--- config.mk ---
export PLATFORM = asap7
export DESIGN_NAME = lsu_wb_queue_flat
export DESIGN_NICKNAME = d
export VERILOG_FILES = /design/src/rtl/lsu_wb_queue_if.sv /design/src/rtl/lsu_wb_queue.sv /design/src/flat_wrapper.sv
export SDC_FILE = /design/constraint.sdc
export NUM_CORES = 1
export LEC_CHECK = 0
export BUFFER_PORTS_ARGS = -buffer_cell BUFx2_ASAP7_75t_R
export CAP_MARGIN = 20
export CORE_MARGIN = 2.5
export CORE_UTILIZATION = 31
export CORNER = BC
export DETAILED_ROUTE_END_ITERATION = 10
export PLACE_DENSITY = 0.58
export SETUP_SLACK_MARGIN = 2.0
export SLEW_MARGIN = 20
export SYNTH_ARGS = -nofsm -noshare
export SYNTH_HDL_FRONTEND = slang
export SYNTH_SLANG_ARGS = --single-unit
--- constraint.sdc ---
# times in ps, capacitances in fF
create_clock -name clk -period 195 [get_ports clk]
set_clock_uncertainty 10 [all_clocks]
set_input_delay 9.75 -clock clk [delete_from_list [all_inputs] [get_ports clk]]
set_output_delay 9.75 -clock clk [all_outputs]
set_load 2 [all_outputs]
--- src/rtl/lsu_wb_queue_if.sv ---
// Bus bundle between EX, the load/store writeback queue and the register-file write port.
// Signal names are written from the queue's point of view.
interface lsu_wb_queue_if #(
  parameter int CNT_W = 2
);
  logic             push_i;
  logic             push_we_i;
  logic [4:0]       push_waddr_i;
  logic [1:0]       push_type_i;
  logic             push_sign_ext_i;
  logic [1:0]       push_offset_i;
  logic             push_ready_o;
  logic             flush_i;
  logic             rvalid_i;
  logic [31:0]      rdata_i;
  logic             wb_we_o;
  logic [4:0]       wb_waddr_o;
  logic [31:0]      wb_wdata_o;
  logic [CNT_W-1:0] count_o;
  logic             busy_o;
  logic             resp_err_o;

  modport master (
    output push_i, push_we_i, push_waddr_i, push_type_i, push_sign_ext_i, push_offset_i,
    output flush_i, rvalid_i, rdata_i,
    input  push_ready_o, wb_we_o, wb_waddr_o, wb_wdata_o, count_o, busy_o, resp_err_o
  );

  modport slave (
    input  push_i, push_we_i, push_waddr_i, push_type_i, push_sign_ext_i, push_offset_i,
    input  flush_i, rvalid_i, rdata_i,
    output push_ready_o, wb_we_o, wb_waddr_o, wb_wdata_o, count_o, busy_o, resp_err_o
  );
endinterface

--- src/rtl/lsu_wb_queue.sv ---
// In-order queue of outstanding data-memory requests; aligns/extends load data for writeback.
// Optional macro LSU_WB_BYPASS_EN: writeback and resp_err_o become combinational (latency 0).
module lsu_wb_queue #(
  parameter int DEPTH = 2,
  parameter int CNT_W = $clog2(DEPTH + 1)
) (
  input logic          clk,
  input logic          rst_n,
  lsu_wb_queue_if.slave bus
);

  localparam int PW = (DEPTH > 1) ? $clog2(DEPTH) : 1;
  localparam logic [CNT_W-1:0] DEPTH_C = CNT_W'(DEPTH);
  localparam logic [PW-1:0]    LAST_C  = PW'(DEPTH - 1);

  typedef struct packed {
    logic       we;
    logic [4:0] waddr;
    logic [1:0] typ;
    logic       sext;
    logic [1:0] off;
  } entry_t;

  entry_t           ent_q [DEPTH];
  logic [DEPTH-1:0] kill_q, kill_d;
  logic [PW-1:0]    wr_ptr_q, wr_ptr_d, rd_ptr_q, rd_ptr_d;
  logic [CNT_W-1:0] count_q, count_d;
  logic [4:0]       wb_waddr_q;
  logic [31:0]      wb_wdata_q, load_data;
  logic             push_ok, pop, err, head_kill, wr_en;
  entry_t           head, new_ent;

  function automatic logic [31:0] align_load(input logic [31:0] data, input logic [1:0] typ,
                                             input logic sext, input logic [1:0] off);
    logic [63:0]        dbl;
    logic [31:0]        rot;
    logic signed [15:0] h;
    logic signed [7:0]  b;
    dbl = {data, data} >> {off, 3'b000};
    rot = dbl[31:0];
    h   = rot[15:0];
    b   = rot[7:0];
    if (typ == 2'b00)
      return rot;
    else if (typ == 2'b01)
      return {{16{sext & h[15]}}, h};
    else
      return {{24{sext & b[7]}}, b};
  endfunction

  always_comb begin
    head      = ent_q[rd_ptr_q];
    push_ok   = bus.push_i & (count_q < DEPTH_C);
    pop       = bus.rvalid_i & (count_q != '0);
    err       = bus.rvalid_i & (count_q == '0);
    // A flush in the pop cycle kills the head too
    head_kill = kill_q[rd_ptr_q] | bus.flush_i;
    wr_en     = pop & head.we & ~head_kill;
    load_data = align_load(bus.rdata_i, head.typ, head.sext, head.off);

    new_ent.we    = bus.push_we_i;
    new_ent.waddr = bus.push_waddr_i;
    new_ent.typ   = bus.push_type_i;
    new_ent.sext  = bus.push_sign_ext_i;
    new_ent.off   = bus.push_offset_i;

    kill_d = bus.flush_i ? '1 : kill_q;
    if (push_ok)
      kill_d[wr_ptr_q] = 1'b0;

    wr_ptr_d = wr_ptr_q;
    if (push_ok)
      wr_ptr_d = (wr_ptr_q == LAST_C) ? '0 : wr_ptr_q + 1'b1;
    rd_ptr_d = rd_ptr_q;
    if (pop)
      rd_ptr_d = (rd_ptr_q == LAST_C) ? '0 : rd_ptr_q + 1'b1;

    unique case ({push_ok, pop})
      2'b10:   count_d = count_q + 1'b1;
      2'b01:   count_d = count_q - 1'b1;
      default: count_d = count_q;
    endcase
  end

  // Entry payload needs no reset: kill bits and count gate every use
  always_ff @(posedge clk) begin
    if (push_ok)
      ent_q[wr_ptr_q] <= new_ent;
  end

  always_ff @(posedge clk or negedge rst_n) begin
    if (!rst_n) begin
      wr_ptr_q   <= '0;
      rd_ptr_q   <= '0;
      count_q    <= '0;
      kill_q     <= '0;
      wb_waddr_q <= '0;
      wb_wdata_q <= '0;
    end else begin
      wr_ptr_q <= wr_ptr_d;
      rd_ptr_q <= rd_ptr_d;
      count_q  <= count_d;
      kill_q   <= kill_d;
      if (wr_en) begin
        wb_waddr_q <= head.waddr;
        wb_wdata_q <= load_data;
      end
    end
  end

`ifdef LSU_WB_BYPASS_EN
  // Same-cycle writeback; the _q registers only supply the held value
  assign bus.wb_we_o    = wr_en;
  assign bus.wb_waddr_o = wr_en ? head.waddr : wb_waddr_q;
  assign bus.wb_wdata_o = wr_en ? load_data : wb_wdata_q;
  assign bus.resp_err_o = err;
`else
  logic wb_we_q, resp_err_q;

  always_ff @(posedge clk or negedge rst_n) begin
    if (!rst_n) begin
      wb_we_q    <= 1'b0;
      resp_err_q <= 1'b0;
    end else begin
      wb_we_q    <= wr_en;
      resp_err_q <= err;
    end
  end

  assign bus.wb_we_o    = wb_we_q;
  assign bus.wb_waddr_o = wb_waddr_q;
  assign bus.wb_wdata_o = wb_wdata_q;
  assign bus.resp_err_o = resp_err_q;
`endif

  assign bus.count_o      = count_q;
  assign bus.busy_o       = (count_q != '0);
  assign bus.push_ready_o = (count_q < DEPTH_C);

endmodule

--- src/flat_wrapper.sv ---
// flat-port wrapper written by rule: the top's interface ports become plain ports
module lsu_wb_queue_flat 
#(
  parameter int DEPTH = 2,
  parameter int CNT_W = $clog2(DEPTH + 1)
)
  (clk, rst_n, bus_push_i, bus_push_we_i, bus_push_waddr_i, bus_push_type_i, bus_push_sign_ext_i, bus_push_offset_i, bus_flush_i, bus_rvalid_i, bus_rdata_i, bus_push_ready_o, bus_wb_we_o, bus_wb_waddr_o, bus_wb_wdata_o, bus_count_o, bus_busy_o, bus_resp_err_o);
  lsu_wb_queue_if #(.CNT_W(CNT_W)) bus_i ();
  input logic clk;
  input logic rst_n;
  input wire logic [$bits(bus_i.push_i)-1:0] bus_push_i;
  input wire logic [$bits(bus_i.push_we_i)-1:0] bus_push_we_i;
  input wire logic [$bits(bus_i.push_waddr_i)-1:0] bus_push_waddr_i;
  input wire logic [$bits(bus_i.push_type_i)-1:0] bus_push_type_i;
  input wire logic [$bits(bus_i.push_sign_ext_i)-1:0] bus_push_sign_ext_i;
  input wire logic [$bits(bus_i.push_offset_i)-1:0] bus_push_offset_i;
  input wire logic [$bits(bus_i.flush_i)-1:0] bus_flush_i;
  input wire logic [$bits(bus_i.rvalid_i)-1:0] bus_rvalid_i;
  input wire logic [$bits(bus_i.rdata_i)-1:0] bus_rdata_i;
  output wire logic [$bits(bus_i.push_ready_o)-1:0] bus_push_ready_o;
  output wire logic [$bits(bus_i.wb_we_o)-1:0] bus_wb_we_o;
  output wire logic [$bits(bus_i.wb_waddr_o)-1:0] bus_wb_waddr_o;
  output wire logic [$bits(bus_i.wb_wdata_o)-1:0] bus_wb_wdata_o;
  output wire logic [$bits(bus_i.count_o)-1:0] bus_count_o;
  output wire logic [$bits(bus_i.busy_o)-1:0] bus_busy_o;
  output wire logic [$bits(bus_i.resp_err_o)-1:0] bus_resp_err_o;
  assign bus_i.push_i = bus_push_i;
  assign bus_i.push_we_i = bus_push_we_i;
  assign bus_i.push_waddr_i = bus_push_waddr_i;
  assign bus_i.push_type_i = bus_push_type_i;
  assign bus_i.push_sign_ext_i = bus_push_sign_ext_i;
  assign bus_i.push_offset_i = bus_push_offset_i;
  assign bus_i.flush_i = bus_flush_i;
  assign bus_i.rvalid_i = bus_rvalid_i;
  assign bus_i.rdata_i = bus_rdata_i;
  assign bus_push_ready_o = bus_i.push_ready_o;
  assign bus_wb_we_o = bus_i.wb_we_o;
  assign bus_wb_waddr_o = bus_i.wb_waddr_o;
  assign bus_wb_wdata_o = bus_i.wb_wdata_o;
  assign bus_count_o = bus_i.count_o;
  assign bus_busy_o = bus_i.busy_o;
  assign bus_resp_err_o = bus_i.resp_err_o;
  lsu_wb_queue #(.DEPTH(DEPTH), .CNT_W(CNT_W)) u_core (.clk(clk), .rst_n(rst_n), .bus(bus_i));
endmodule
Word-level counts from Yosys, hierarchy flattened. Memory sizes are Yosys's and may differ from the RTL's. Cells that the tools add are included. Widths: inputs -> output; s select.

Bits in registers: 45. Bits in latches: 0. RAM bits: 22. Memory bits (read-only): 0. Bits of input ports: 48. Word-level logic and storage cells: 50. Memories kept: 1.

Add/subtract/negate cells: 4. Multiply operators: 0. Divide/modulo/power cells: 0. Magnitude comparators: 4. Equality and inequality tests: 3. Shift operators: 1. Mux-type cells: 13. Bitwise gates (word level): 11. Reduce and logical (&&, ||, !) cells: 5.

Memories: u_core.ent_q (depth 2, width 11, read ports 1, clocked after memory_dff 0, wr ports 1, RTL line lsu_wb_queue.sv:24) `entry_t ent_q [DEPTH];`.

Operator list (count): $mux 32 (2); $shr 64x5->32 (1); $and 1x1->1 (7); $mux 1 (7); $eq 2x1->1 const B (2); $logic_not 2->1 (2); $lt 1x2->1 const B (2); $mux 2 (2); $pmux 2 s2 (1); $reduce_bool 2->1 (2); $add 1x1->1 const B (2); $add 2x1->2 const B (1); $and 2x2->2 (1); $eq 2x2->1 const B (1); $lt 2x2->1 const B (1); $not 2->2 (1); $sub 2x1->2 const B (1); $demux 1 s1 (1); $ge 1x1->1 const B (1); $logic_and 1x1->1 (1); $not 1->1 (1); $or 1x1->1 (1).

Depth between registers and ports, before layout. Gate-level depths: netlist (run 1).

Word-level depth: 7. Mapped depth: 9.

Least setup slack after synthesis (run 1). No wires, ideal clock.

Path kind: reg2reg. Start point: reg u_core.count_q[1] (netlist: u_core.bus.count_o[1]). End point: reg u_core.wb_wdata_q[30] (netlist: u_core.bus.wb_wdata_o[30]). Library setup time: 14.7 ps. Data arrival time: 196.8 ps. Required time: 170.3 ps. Setup slack: -26.5 ps. Stages on the path, launching flop included: 9. Path buffers: 3. Cell sequence: DFFASRHQNx1 -> BUFx2 -> NAND2x2 -> AND3x1 -> BUFx3 -> NAND2x2 -> AO31x2 -> BUFx4f -> OA31x2.

Word-level cells in the longest chain between the ends: 4.

RTL lines: start: declaration (RTL line lsu_wb_queue.sv:27) `logic [CNT_W-1:0] count_q, count_d;`; start signal: assignment (RTL line lsu_wb_queue.sv:102) `count_q <= count_d;`; $reduce_bool 2->1; named net bus_busy_o (RTL line flat_wrapper.sv:25) `output wire logic [$bits(bus_i.busy_o)-1:0] bus_busy_o;`; $and 1x1->1 (RTL line lsu_wb_queue.sv:54) `pop = bus.rvalid_i & (count_q != '0);`; $and 1x1->1 (2 in a row) (RTL line lsu_wb_queue.sv:58) `wr_en = pop & head.we & ~head_kill;`; end signal: assignment (RTL line lsu_wb_queue.sv:106) `wb_wdata_q <= load_data;`; end: declaration (RTL line lsu_wb_queue.sv:29) `logic [31:0] wb_wdata_q, load_data;`.

The timed path passes the listed nets, and every way through them passes these cells. A chain may end at the register's enable or synchronous reset.

Final worst setup path (run 1).
Start point: reg u_core.rd_ptr_q. End point: reg u_core.wb_wdata_q[29] (netlist: u_core.bus.wb_wdata_o[29]).

Word-level cells in the longest chain between the ends: 5. Elaborated cells between the ends (all ways): 14.

RTL lines: start: declaration (RTL line lsu_wb_queue.sv:26) `logic [PW-1:0] wr_ptr_q, wr_ptr_d, rd_ptr_q, rd_ptr_d;`; start signal: assignment (RTL line lsu_wb_queue.sv:101) `rd_ptr_q <= rd_ptr_d;`; $mem_v2 2x11 / $mux 1 (equally long branches); $shr 64x5->32 / $mux 1 (equally long branches) (RTL line lsu_wb_queue.sv:39, lsu_wb_queue.sv:57); $and 1x1->1, or another cell as far along (RTL line lsu_wb_queue.sv:48) `return {{24{sext & b[7]}}, b};`; $mux 32 / $not 1->1 (equally long branches) (RTL line lsu_wb_queue.sv:45, lsu_wb_queue.sv:58); $mux 32 / $and 1x1->1 (equally long branches) (RTL line lsu_wb_queue.sv:43, lsu_wb_queue.sv:58).

Several ways; a longest one is shown, not always the timed one. The select of a mux whose other input is x is not followed.

==> results of run 1 <==
-- state kept, by name, indices dropped and copies added (netlist names) --
register / count
u_core.bus.wb_waddr_o: 5
u_core.bus.wb_we_o: 1
u_core.bus.wb_wdata_o: 32
u_core.rd_ptr_q: 1
u_core.wr_ptr_q: 1
u_core.bus.resp_err_o: 1
u_core.ent_q: 22
u_core.kill_q: 2
u_core.bus.count_o: 2
-- cell usage in the layout, fill, tap and decap left out, drive strengths merged --
cell and count:
INV 57, OAI21 4, DFFHQN 22, AO31 1, OR3 4, AND2 4, OA21 3, DFFASRHQN 45
AO211 33, OR2 1, XOR2 1, AOI21 3, OA22 8, OA211 69, OA31 16, AO21 76
NAND2 12, NOR2 24, XNOR2 2, BUF 233, TIEHI 45, AND3 4, AO32 2
-- synth_stat cells, drive strengths merged --
master / count
DFFHQN: 22
AO21: 76
TIEHI: 1
AND3: 4
AO32: 2
AO31: 1
XOR2: 1
OR3: 4
AOI21: 3
OAI21: 4
AO211: 33
OA22: 8
AND2: 4
OA21: 3
OA211: 69
BUF: 42
OR2: 1
XNOR2: 2
OA31: 16
INV: 53
NAND2: 12
DFFASRHQN: 45
NOR2: 24
-- metrics by stage --
step,area [um2],std cells
after floorplan,65.3,474
after global placement,75.8,672
after detailed placement,75.8,672
after CTS,84.5,768
after global routing,85.0,773
final,85.0,773
-- worst max-delay path, stage by stage, from the launching register on --
cell and delay, ps:
DFFASRHQNx1 47, BUFx6f 20, BUFx6f 15, OAI21x1 10, BUFx6f 18, AO211x2 19
AO31x2 23, BUFx4f 19, OA31x2 20
-- metal layers --
metal | vias up | global-route usage (%)
M2 | 2726 | 11.5
M7 | - | 0
M6 | 0 | 0
M3 | 288 | 10.5
M1 | 1974 | -
M5 | 0 | 2.63
M4 | 70 | 2.76
-- cells by family (layout without fill, tap and decap cells) --
kind of cell	after synthesis	after routing	synth area share, %
AOI/OAI and AO/OA	215	215	45.5
other	1	45	0.0694
xor gates and xnor gates	3	3	0.764
DFF	67	67	37.3
and+or+nand+nor	49	49	6.99
buffers and inverters	95	290	9.44
-- area by class of cell --
cell class	count	area [um2]	area share, %
Clock buffer	13	1.97	2.31
Clock inverter	3	0.219	0.257
Inverter	53	2.43	2.86
Multi-Input combinational cell	267	33.7	39.6
Sequential cell	67	23.5	27.6
Tap cell	104	3.03	3.57
Tie cell	45	1.97	2.31
Timing Repair Buffer	220	18.2	21.4
Timing Repair inverter	1	0.117	0.137
-- power by group --
group	switching, mW	internal, mW	leakage (nW)
clock	0.198	0.272	1.86
combinational	1.34	1.56	33.1
sequential	0.134	0.896	8.52
total	1.68	2.72	43.5
-- worst min-delay path by stage --
stage                                   start  slack (ps)  cells past startpoint                       end
after global routing          bus_rdata_i[13]         0.1                      4  u_core.bus.wb_wdata_o[5]
final                         bus_rdata_i[13]           3                      4  u_core.bus.wb_wdata_o[5]
after floorplan                         rst_n         -17                      0     u_core.bus.count_o[0]
after global placement    bus_push_sign_ext_i          16                      2        u_core.ent_q[0][2]
after CTS                  bus_push_type_i[1]         0.2                      5        u_core.ent_q[0][4]
after detailed placement  bus_push_sign_ext_i          17                      2        u_core.ent_q[1][2]
-- what timing repair did --
item / in CTS / in global routing
resized for setup: 18 / 8
hold buffers: 70 / 1
setup endpoints to repair: 37 / 37
setup buffers: 5 / 1
pin swaps: 5 / 6
hold endpoints to repair: 78 / 1
cloned: 5 / 3
==> out/metrics.cfg, run 1 <==
[run_status]
outcome=complete, but fails checks
violations=setup timing

[drt]
drtPass1Iterations=4
first_iter_violations=96
routed_wl_mm=1.75
ant_nets=0
dr.max_layer_used=M5
wl_per_cell_um=2.26
drc_errors=0
m4_length_um=197
wl_m2_um=636
vias=5058
avgViaCountPerCell=6.54
wl_m3_um=806

[power]
peakVddDrop_uv=10500
power_mw=4.40
power.leakage_nw=43.5
p_per_area_nw_per_um2=51700

[setup_path]
crit_end=u_core.bus.wb_wdata_o[29]
r2r_end=u_core.bus.wb_wdata_o[29]
setup.worst_path.start=u_core.rd_ptr_q
worstSetupPathType=reg -> reg
reg2reg_from=u_core.rd_ptr_q
cp-start-kind=flip-flop
crit_fanout=7
worstPathRequired_ps=218
crit_path_end_kind=flip-flop
rr_worst_depth=8
cp.arrival_ps=243
worst-r2r-setup-slack_ps=-24

[die]
initial_core_util_pct=31.6
num_rows=52
die_w_um=19.3
die_h_um=19.3
coreArea_um2=199
die-area_um2=371
num_io_pins=91

[grt]
grt.total_usage_pct=5.58
grt_pass1_wl_mm=2.58
grt_pass1_vias=4730
grt_max_degree=46
globalRouteOverflowTotal=0

[yosys]
syn_inst=430
synth_warnings=1
yosysUniqueCellTypes=28
yosysSeqAreaShare_pct=37.3
ys_top_cells_by_area=DFFASRHQNx1 27%, OA211x2 13%, AO211x2 12%
synth_top_area_share_pct=27.1
synth_area_leader_cell=DFFASRHQNx1
avgSynthCellArea_um2=0.147
syn_area_um2=63.0
synth_seq_cells=67

[sta]
relSlewSlack_pct=52.7
whs_ps=2.51
slew_violations=0
clock.fmax_ghz=4.56
worst_pin_slew_ps=151
worst_slack_ps=-24.3
post-route-period-util_pct=112
rsz0062_at_grt=true
fin_tns_setup_ps=-667
report.final.hold_viol_count=0
period_needed_ps=219
setup_violations=37

[cells_and_area]
antenna_cells=0
area_growth_pct=35.0
final_util_pct=42.7
nFillCells=978
nNetsFinal=712
layout-drive-gt1-share_pct=57.0

[place]
gp_congestion=0.549
io_buffers=90
pre_cts_slack_ps=-22.5
dp_hpwl_mm=1.29

[clock_network]
cts-root-buf=BUFx4
cts_tree=done
cts_sinks=67
cts_made_buffers=9
cts_max_path_buffers=2
clkTransAtPathRegs_ps=17
htree_levels=3
clk_latency_ps=47

[job]
drv_cap=0

[min_path]
worstHoldPathType=in -> reg

Note: power is estimated with default switching activity, not from simulation.
==> run 2, diff against run 1 <==
--- a/config.mk
+++ b/config.mk
@@ -6,12 +6,13 @@
 export NUM_CORES = 1
 export LEC_CHECK = 0
 export BUFFER_PORTS_ARGS = -buffer_cell BUFx2_ASAP7_75t_R
-export CAP_MARGIN = 20
+export CAP_MARGIN = 10
 export CORE_MARGIN = 2.5
 export CORE_UTILIZATION = 31
 export CORNER = BC
 export DETAILED_ROUTE_END_ITERATION = 10
 export PLACE_DENSITY = 0.58
+export RECOVER_POWER = 100
 export SETUP_SLACK_MARGIN = 2.0
 export SLEW_MARGIN = 20
 export SYNTH_ARGS = -nofsm -noshare
==> run 2 against run 1 <==
Against the previous run: the run still ends with setup timing unresolved; critical path type unchanged; largest power group unchanged; sequential share of layout area rose by 0.052 points; first-iteration DRC count rose by 1.0%; highest routed layer unchanged; sequential power barely moved; critical path depth did not move; worst setup slack improved by 0.50 ps; clock power barely moved; global-route usage did not move.
==> out/metrics.cfg, run 2 (synthesis gave the netlist of run 1 again) <==
[run_status]
outcome=complete, but fails checks
violations=setup timing

[clock_network]
cts_tree=done
cts_made_buffers=9  ; unchanged
cts_max_path_buffers=2  ; unchanged
cts_sinks=67  ; unchanged
clk_latency_ps=47  ; about the same
cts-root-buf=BUFx4
htree_levels=3  ; unchanged
clkTransAtPathRegs_ps=17  ; about the same

[die]
initial_core_util_pct=31.6  ; unchanged
die-area_um2=371  ; unchanged
num_rows=52  ; unchanged
num_io_pins=91  ; unchanged
die_h_um=19.3  ; unchanged
die_w_um=19.3  ; unchanged
coreArea_um2=199  ; unchanged

[sta]
period_needed_ps=219  ; -0.499 ps
setup_violations=48  ; +30%
clock.fmax_ghz=4.57  ; +0.23%
worst_slack_ps=-23.8  ; +0.499 ps
relSlewSlack_pct=52.7  ; -0.062 points
slew_violations=0  ; unchanged
post-route-period-util_pct=112  ; -0.26 points
report.final.hold_viol_count=0  ; unchanged
worst_pin_slew_ps=151  ; +0.199 ps
fin_tns_setup_ps=-696  ; -28.8 ps
rsz0062_at_grt=true

[power]
peakVddDrop_uv=10500  ; -0.13%
p_per_area_nw_per_um2=51700  ; about the same
power.leakage_nw=43.3  ; -0.53%

[min_path]
min_path_cells=4  ; unchanged
worstHoldPathType=in -> reg

[setup_path]
cp-start-kind=flip-flop
worstPathRequired_ps=218  ; about the same
cp_cell_sequence=BUFx6f -> BUFx6f -> OAI21x1 -> BUFx6f -> BUFx3 -> OA211x2 -> BUFx6f -> OA31x2
crit_path_end_kind=flip-flop
cp_slowest_cell=DFFASRHQNx1
path_common_cell=BUFx6f
worst-r2r-setup-slack_ps=-24  ; about the same
cp.arrival_ps=242  ; about the same
crit_fanout=11  ; +4
max_stage_delay_ps=47  ; about the same
worstSetupPathType=reg -> reg
rr_worst_depth=8  ; unchanged

[place]
dpl_cell_area_um2=75.8  ; unchanged
dp_hpwl_mm=1.29  ; unchanged
gp_congestion=0.549  ; unchanged
io_buffers=90  ; unchanged

[cells_and_area]
area_growth_pct=34.7
largest_reg_flops=32  ; unchanged
nNetsFinal=712  ; unchanged
nFillCells=977  ; -0.10%
final_common_cell=BUFx2
antenna_cells=0  ; unchanged
fin_area_um2=84.9  ; -0.19%
layout-drive-gt1-share_pct=57.0  ; unchanged
layout_common_cells=167 x BUFx2, 76 x AO21x1, 69 x OA211x2, 51 x INVx1

[drt]
vias=5046  ; -0.24%
routed_wl_mm=1.75  ; -0.11%
wl_per_cell_um=2.26  ; -0.11%
first_iter_violations=97  ; +1.0%
drtPass1Iterations=4  ; unchanged
ant_nets=0  ; unchanged
drc_errors=0  ; unchanged
avgViaCountPerCell=6.53  ; -0.24%

[grt]
grt_max_degree=46  ; unchanged
use_m2_pct=11.5  ; unchanged
grt_util_m4_pct=2.76  ; unchanged
globalRouteOverflowTotal=0  ; unchanged
grt_pass1_vias=4730  ; unchanged
grt_pass1_wl_mm=2.58  ; unchanged
grt.total_usage_pct=5.58  ; unchanged
grt_busiest_layer=M2
m3_usage_pct=10.5  ; unchanged

[job]
drv_cap=0  ; unchanged

run 2: cell count changes in the layout (fill, tap and decap cells not counted):
cell	previous run	this run
BUFx6f	21	19
BUFx3	33	32
BUFx2	164	167
run 2: per-stage QoR:
step	worst slack [ps]	std cells	utilization (%)	hold slack [ps]	power, mW
6_report	-23.8	773	42.6	2.35	4.39
5_1_grt	-30.1	773	42.6	0.123	4.55
4_1_cts	-21.8	768	42.4	0.177	4.38
3_5_place_dp	-22.5	672	38.0	16.5	3.73
3_3_place_gp	-20.4	672	38.0	16.3	3.70
2_1_floorplan	-23.0	474	-	-17.2	3.17
run 2: worst max-delay path: cells and delay by family, from the launching register on:
family | cells | cell delay [ps]
buffers and inverters | 5 | 86
AOI/OAI and AO/OA | 3 | 55
DFF | 1 | 47
run 2: power by group:
group	switching [mW]	total, mW	internal, mW
sequential	0.134	1.03	0.896
combinational	1.34	2.89	1.55
clock	0.197	0.470	0.272
total	1.67	4.39	2.72
run 2: layout make-up:
class / instances / area, um2 / area share, %
multi-input combinational: 267 / 33.7 / 39.6
sequential: 67 / 23.5 / 27.7
timing repair buffer: 220 / 18.0 / 21.2
tap: 104 / 3.03 / 3.57
inverter: 53 / 2.43 / 2.87
clock buffer: 13 / 1.97 / 2.32
tie: 45 / 1.97 / 2.32
clock inverter: 3 / 0.219 / 0.258
timing repair inverter: 1 / 0.117 / 0.137
run 2: final timing paths:
| check | startpoint | end |
|---|---|---|
| worst max-delay path | u_core.rd_ptr_q | u_core.bus.wb_wdata_o[28] |
| worst min-delay path | bus_rdata_i[13] | u_core.bus.wb_wdata_o[5] |
| worst max register to register | u_core.rd_ptr_q | u_core.bus.wb_wdata_o[28] |
| worst min register to register | u_core.kill_q[1] | u_core.kill_q[1] |
| max in group asynchronous | rst_n | u_core.bus.wb_waddr_o[3] |
| min in group asynchronous | rst_n | u_core.bus.wb_we_o |
run 2: repair_timing:
item | in CTS | in global routing
setup endpoints to repair | 37 | 37
setup buffers | 5 | 1
resized for setup | 18 | 8
hold buffers | 70 | 1
endpoints found under the hold margin | 78 | 1
gates cloned | 5 | 3
pin swaps | 5 | 6
run 2: layer usage:
metal	vias to the layer above	part of all wire, %	wire, um
M1	1974	-	-
M6	0	0	0
M4	69	11	194
M3	277	46	809
M2	2726	36	633
M7	-	0	0
M5	0	6.4	111
==> run 3, diff against run 2 <==
--- a/config.mk
+++ b/config.mk
@@ -13,7 +13,6 @@
 export DETAILED_ROUTE_END_ITERATION = 10
 export PLACE_DENSITY = 0.58
 export RECOVER_POWER = 100
-export SETUP_SLACK_MARGIN = 2.0
 export SLEW_MARGIN = 20
 export SYNTH_ARGS = -nofsm -noshare
 export SYNTH_HDL_FRONTEND = slang
==> run 3 against run 2 <==
Against the previous run: non-clock buffer count did not move; critical endpoint unchanged; sequential power barely moved; worst setup slack barely moved; the flow still finishes with violations (setup timing); combinational power barely moved; largest power group unchanged.
==> out/metrics.cfg, run 3 (synthesis gave the netlist of run 1 again) <==
[setup_path]
crit_path_end_kind=flip-flop
critPathBufInv=5  ; unchanged
path_common_cell=BUFx6f
crit_cells=8  ; unchanged
cp-start-kind=flip-flop
worstPathRequired_ps=218  ; about the same
setup.worst_path.start=u_core.rd_ptr_q
cp_cell_sequence=BUFx6f -> BUFx6f -> OAI21x1 -> BUFx6f -> BUFx3 -> OA211x2 -> BUFx6f -> OA31x2
crit_fanout=11  ; unchanged
cp.arrival_ps=242  ; about the same
crit_family=buffers and inverters
cp_slowest_cell=DFFASRHQNx1
r2r_end=u_core.bus.wb_wdata_o[28]
max_stage_delay_ps=47  ; about the same
rr_worst_depth=8  ; unchanged
crit_end=u_core.bus.wb_wdata_o[28]
worstSetupPathType=reg -> reg
reg2reg_from=u_core.rd_ptr_q
worst-r2r-setup-slack_ps=-24  ; about the same

[sta]
setup_violations=48  ; unchanged
worst_pin_slew_ps=151  ; unchanged
post-route-period-util_pct=112  ; about the same
worst_slack_ps=-23.8  ; -0.000400 ps
slew_violations=0  ; unchanged
relSlewSlack_pct=52.7  ; unchanged
clock.fmax_ghz=4.57  ; about the same
fin_tns_setup_ps=-696  ; +0.409 ps
report.final.hold_viol_count=0  ; unchanged
rsz0062_at_grt=true
period_needed_ps=219  ; +0.000400 ps

[cells_and_area]
area_growth_pct=34.7  ; unchanged
final_common_cell=BUFx2
layout_common_cells=167 x BUFx2, 76 x AO21x1, 69 x OA211x2, 51 x INVx1
antenna_cells=0  ; unchanged
final_util_pct=42.6  ; unchanged
nNetsFinal=712  ; unchanged
largest_reg_flops=32  ; unchanged
layout-drive-gt1-share_pct=57.0  ; unchanged

[job]
drv_cap=0  ; unchanged

[drt]
first_iter_violations=98  ; +1.0%
m4_length_um=195  ; +0.52%
drtPass1Iterations=4  ; unchanged
vias=5043  ; -0.059%
ant_nets=0  ; unchanged
wl_m2_um=633  ; unchanged
routed_wl_mm=1.75  ; unchanged
wl_per_cell_um=2.26  ; unchanged
avgViaCountPerCell=6.52  ; about the same
wl_m3_um=808  ; -0.12%
drc_errors=0  ; unchanged

[power]
peakVddDrop_uv=10500  ; about the same
p_int_mw=2.72  ; about the same
clkPwrFrac_pct=10.7  ; about the same
power.leakage_nw=43.3  ; unchanged
combPwrFrac_pct=65.8  ; about the same
power_mw=4.39  ; about the same
p_sw_mw=1.67  ; about the same
switching_share_pct=38.1  ; about the same
p_per_area_nw_per_um2=51700  ; about the same
p_seq_share_pct=23.5  ; about the same

[run_status]
violations=setup timing
outcome=complete, but fails checks

[min_path]
worstHoldPathType=in -> reg
min_path_cells=4  ; unchanged

[clock_network]
clkTransAtPathRegs_ps=17  ; about the same
cts_made_buffers=9  ; unchanged
cts_tree=done
clk_latency_ps=47  ; about the same
cts_sinks=67  ; unchanged
cts-root-buf=BUFx4
htree_levels=3  ; unchanged
cts_max_path_buffers=2  ; unchanged

[grt]
grt_max_degree=46  ; unchanged
grt.total_usage_pct=5.58  ; unchanged
grt_pass1_vias=4731  ; +0.021%
globalRouteOverflowTotal=0  ; unchanged
grt_pass1_wl_mm=2.58  ; unchanged

[place]
dp_hpwl_mm=1.29  ; unchanged
gp_congestion=0.549  ; unchanged
io_buffers=90  ; unchanged
pre_cts_slack_ps=-22.5  ; unchanged

[die]
num_io_pins=91  ; unchanged
num_rows=52  ; unchanged
die_w_um=19.3  ; unchanged
die_h_um=19.3  ; unchanged
coreArea_um2=199  ; unchanged
initial_core_util_pct=31.6  ; unchanged
die-area_um2=371  ; unchanged

run 3: power by group through the flow:
| stage | clock, mW | combinational (mW) | sequential, mW |
|---|---|---|---|
| floorplan | 0 | 2.14 | 1.03 |
| global placement | 0 | 2.66 | 1.04 |
| detailed placement | 0 | 2.69 | 1.04 |
| CTS | 0.475 | 2.87 | 1.03 |
| global route | 0.492 | 3.02 | 1.04 |
| finish | 0.470 | 2.89 | 1.03 |
run 3: timing repair:
action	4_1_cts	5_1_grt
gates cloned	5	3
endpoints found under the setup margin	37	37
setup buffers	5	1
pin swaps	5	6
resized for setup	18	8
hold buffers	70	1
hold endpoints to repair	78	1
run 3: how the worst min path moves through the flow:
stage | start | to | slack [ps]
final | bus_rdata_i[13] | u_core.bus.wb_wdata_o[5] | 2
after global routing | bus_rdata_i[13] | u_core.bus.wb_wdata_o[5] | 0.1
after CTS | bus_push_type_i[1] | u_core.ent_q[0][4] | 0.2
after detailed placement | bus_push_sign_ext_i | u_core.ent_q[1][2] | 17
after global placement | bus_push_sign_ext_i | u_core.ent_q[0][2] | 16
after floorplan | rst_n | u_core.bus.count_o[0] | -17
run 3: area by class of cell:
| type | count | area [um2] |
|---|---|---|
| Tap cell | 104 | 3.03 |
| Inverter | 53 | 2.43 |
| Clock buffer | 13 | 1.97 |
| Tie cell | 45 | 1.97 |
| Fill cell | 977 | 115 |
| Timing Repair inverter | 1 | 0.117 |
| Timing Repair Buffer | 220 | 18.0 |
| Multi-Input combinational cell | 267 | 33.7 |
| Clock inverter | 3 | 0.219 |
| Sequential cell | 67 | 23.5 |
run 3: worst min-delay path, stage by stage:
cell     delay, ps
BUFx2           13
AO21x1          15
OA211x2         21
AO21x1          13
run 3: stage by stage:
step           std cells  hold WS, ps  area [um2]
4_1_cts              768        0.177        84.5
6_report             773         2.35        84.9
5_1_grt              773        0.123        84.9
3_5_place_dp         672         16.5        75.8
2_1_floorplan        474        -17.2        65.3
3_3_place_gp         672         16.3        75.8
run 3: metal layers:
layer | up-vias | share of wire [%] | GRT usage [%]
M1 | 1974 | - | -
M2 | 2720 | 36 | 11.5
M3 | 280 | 46 | 10.5
M4 | 69 | 11 | 2.76
M5 | 0 | 6.4 | 2.63
M6 | 0 | 0 | 0
M7 | - | 0 | 0
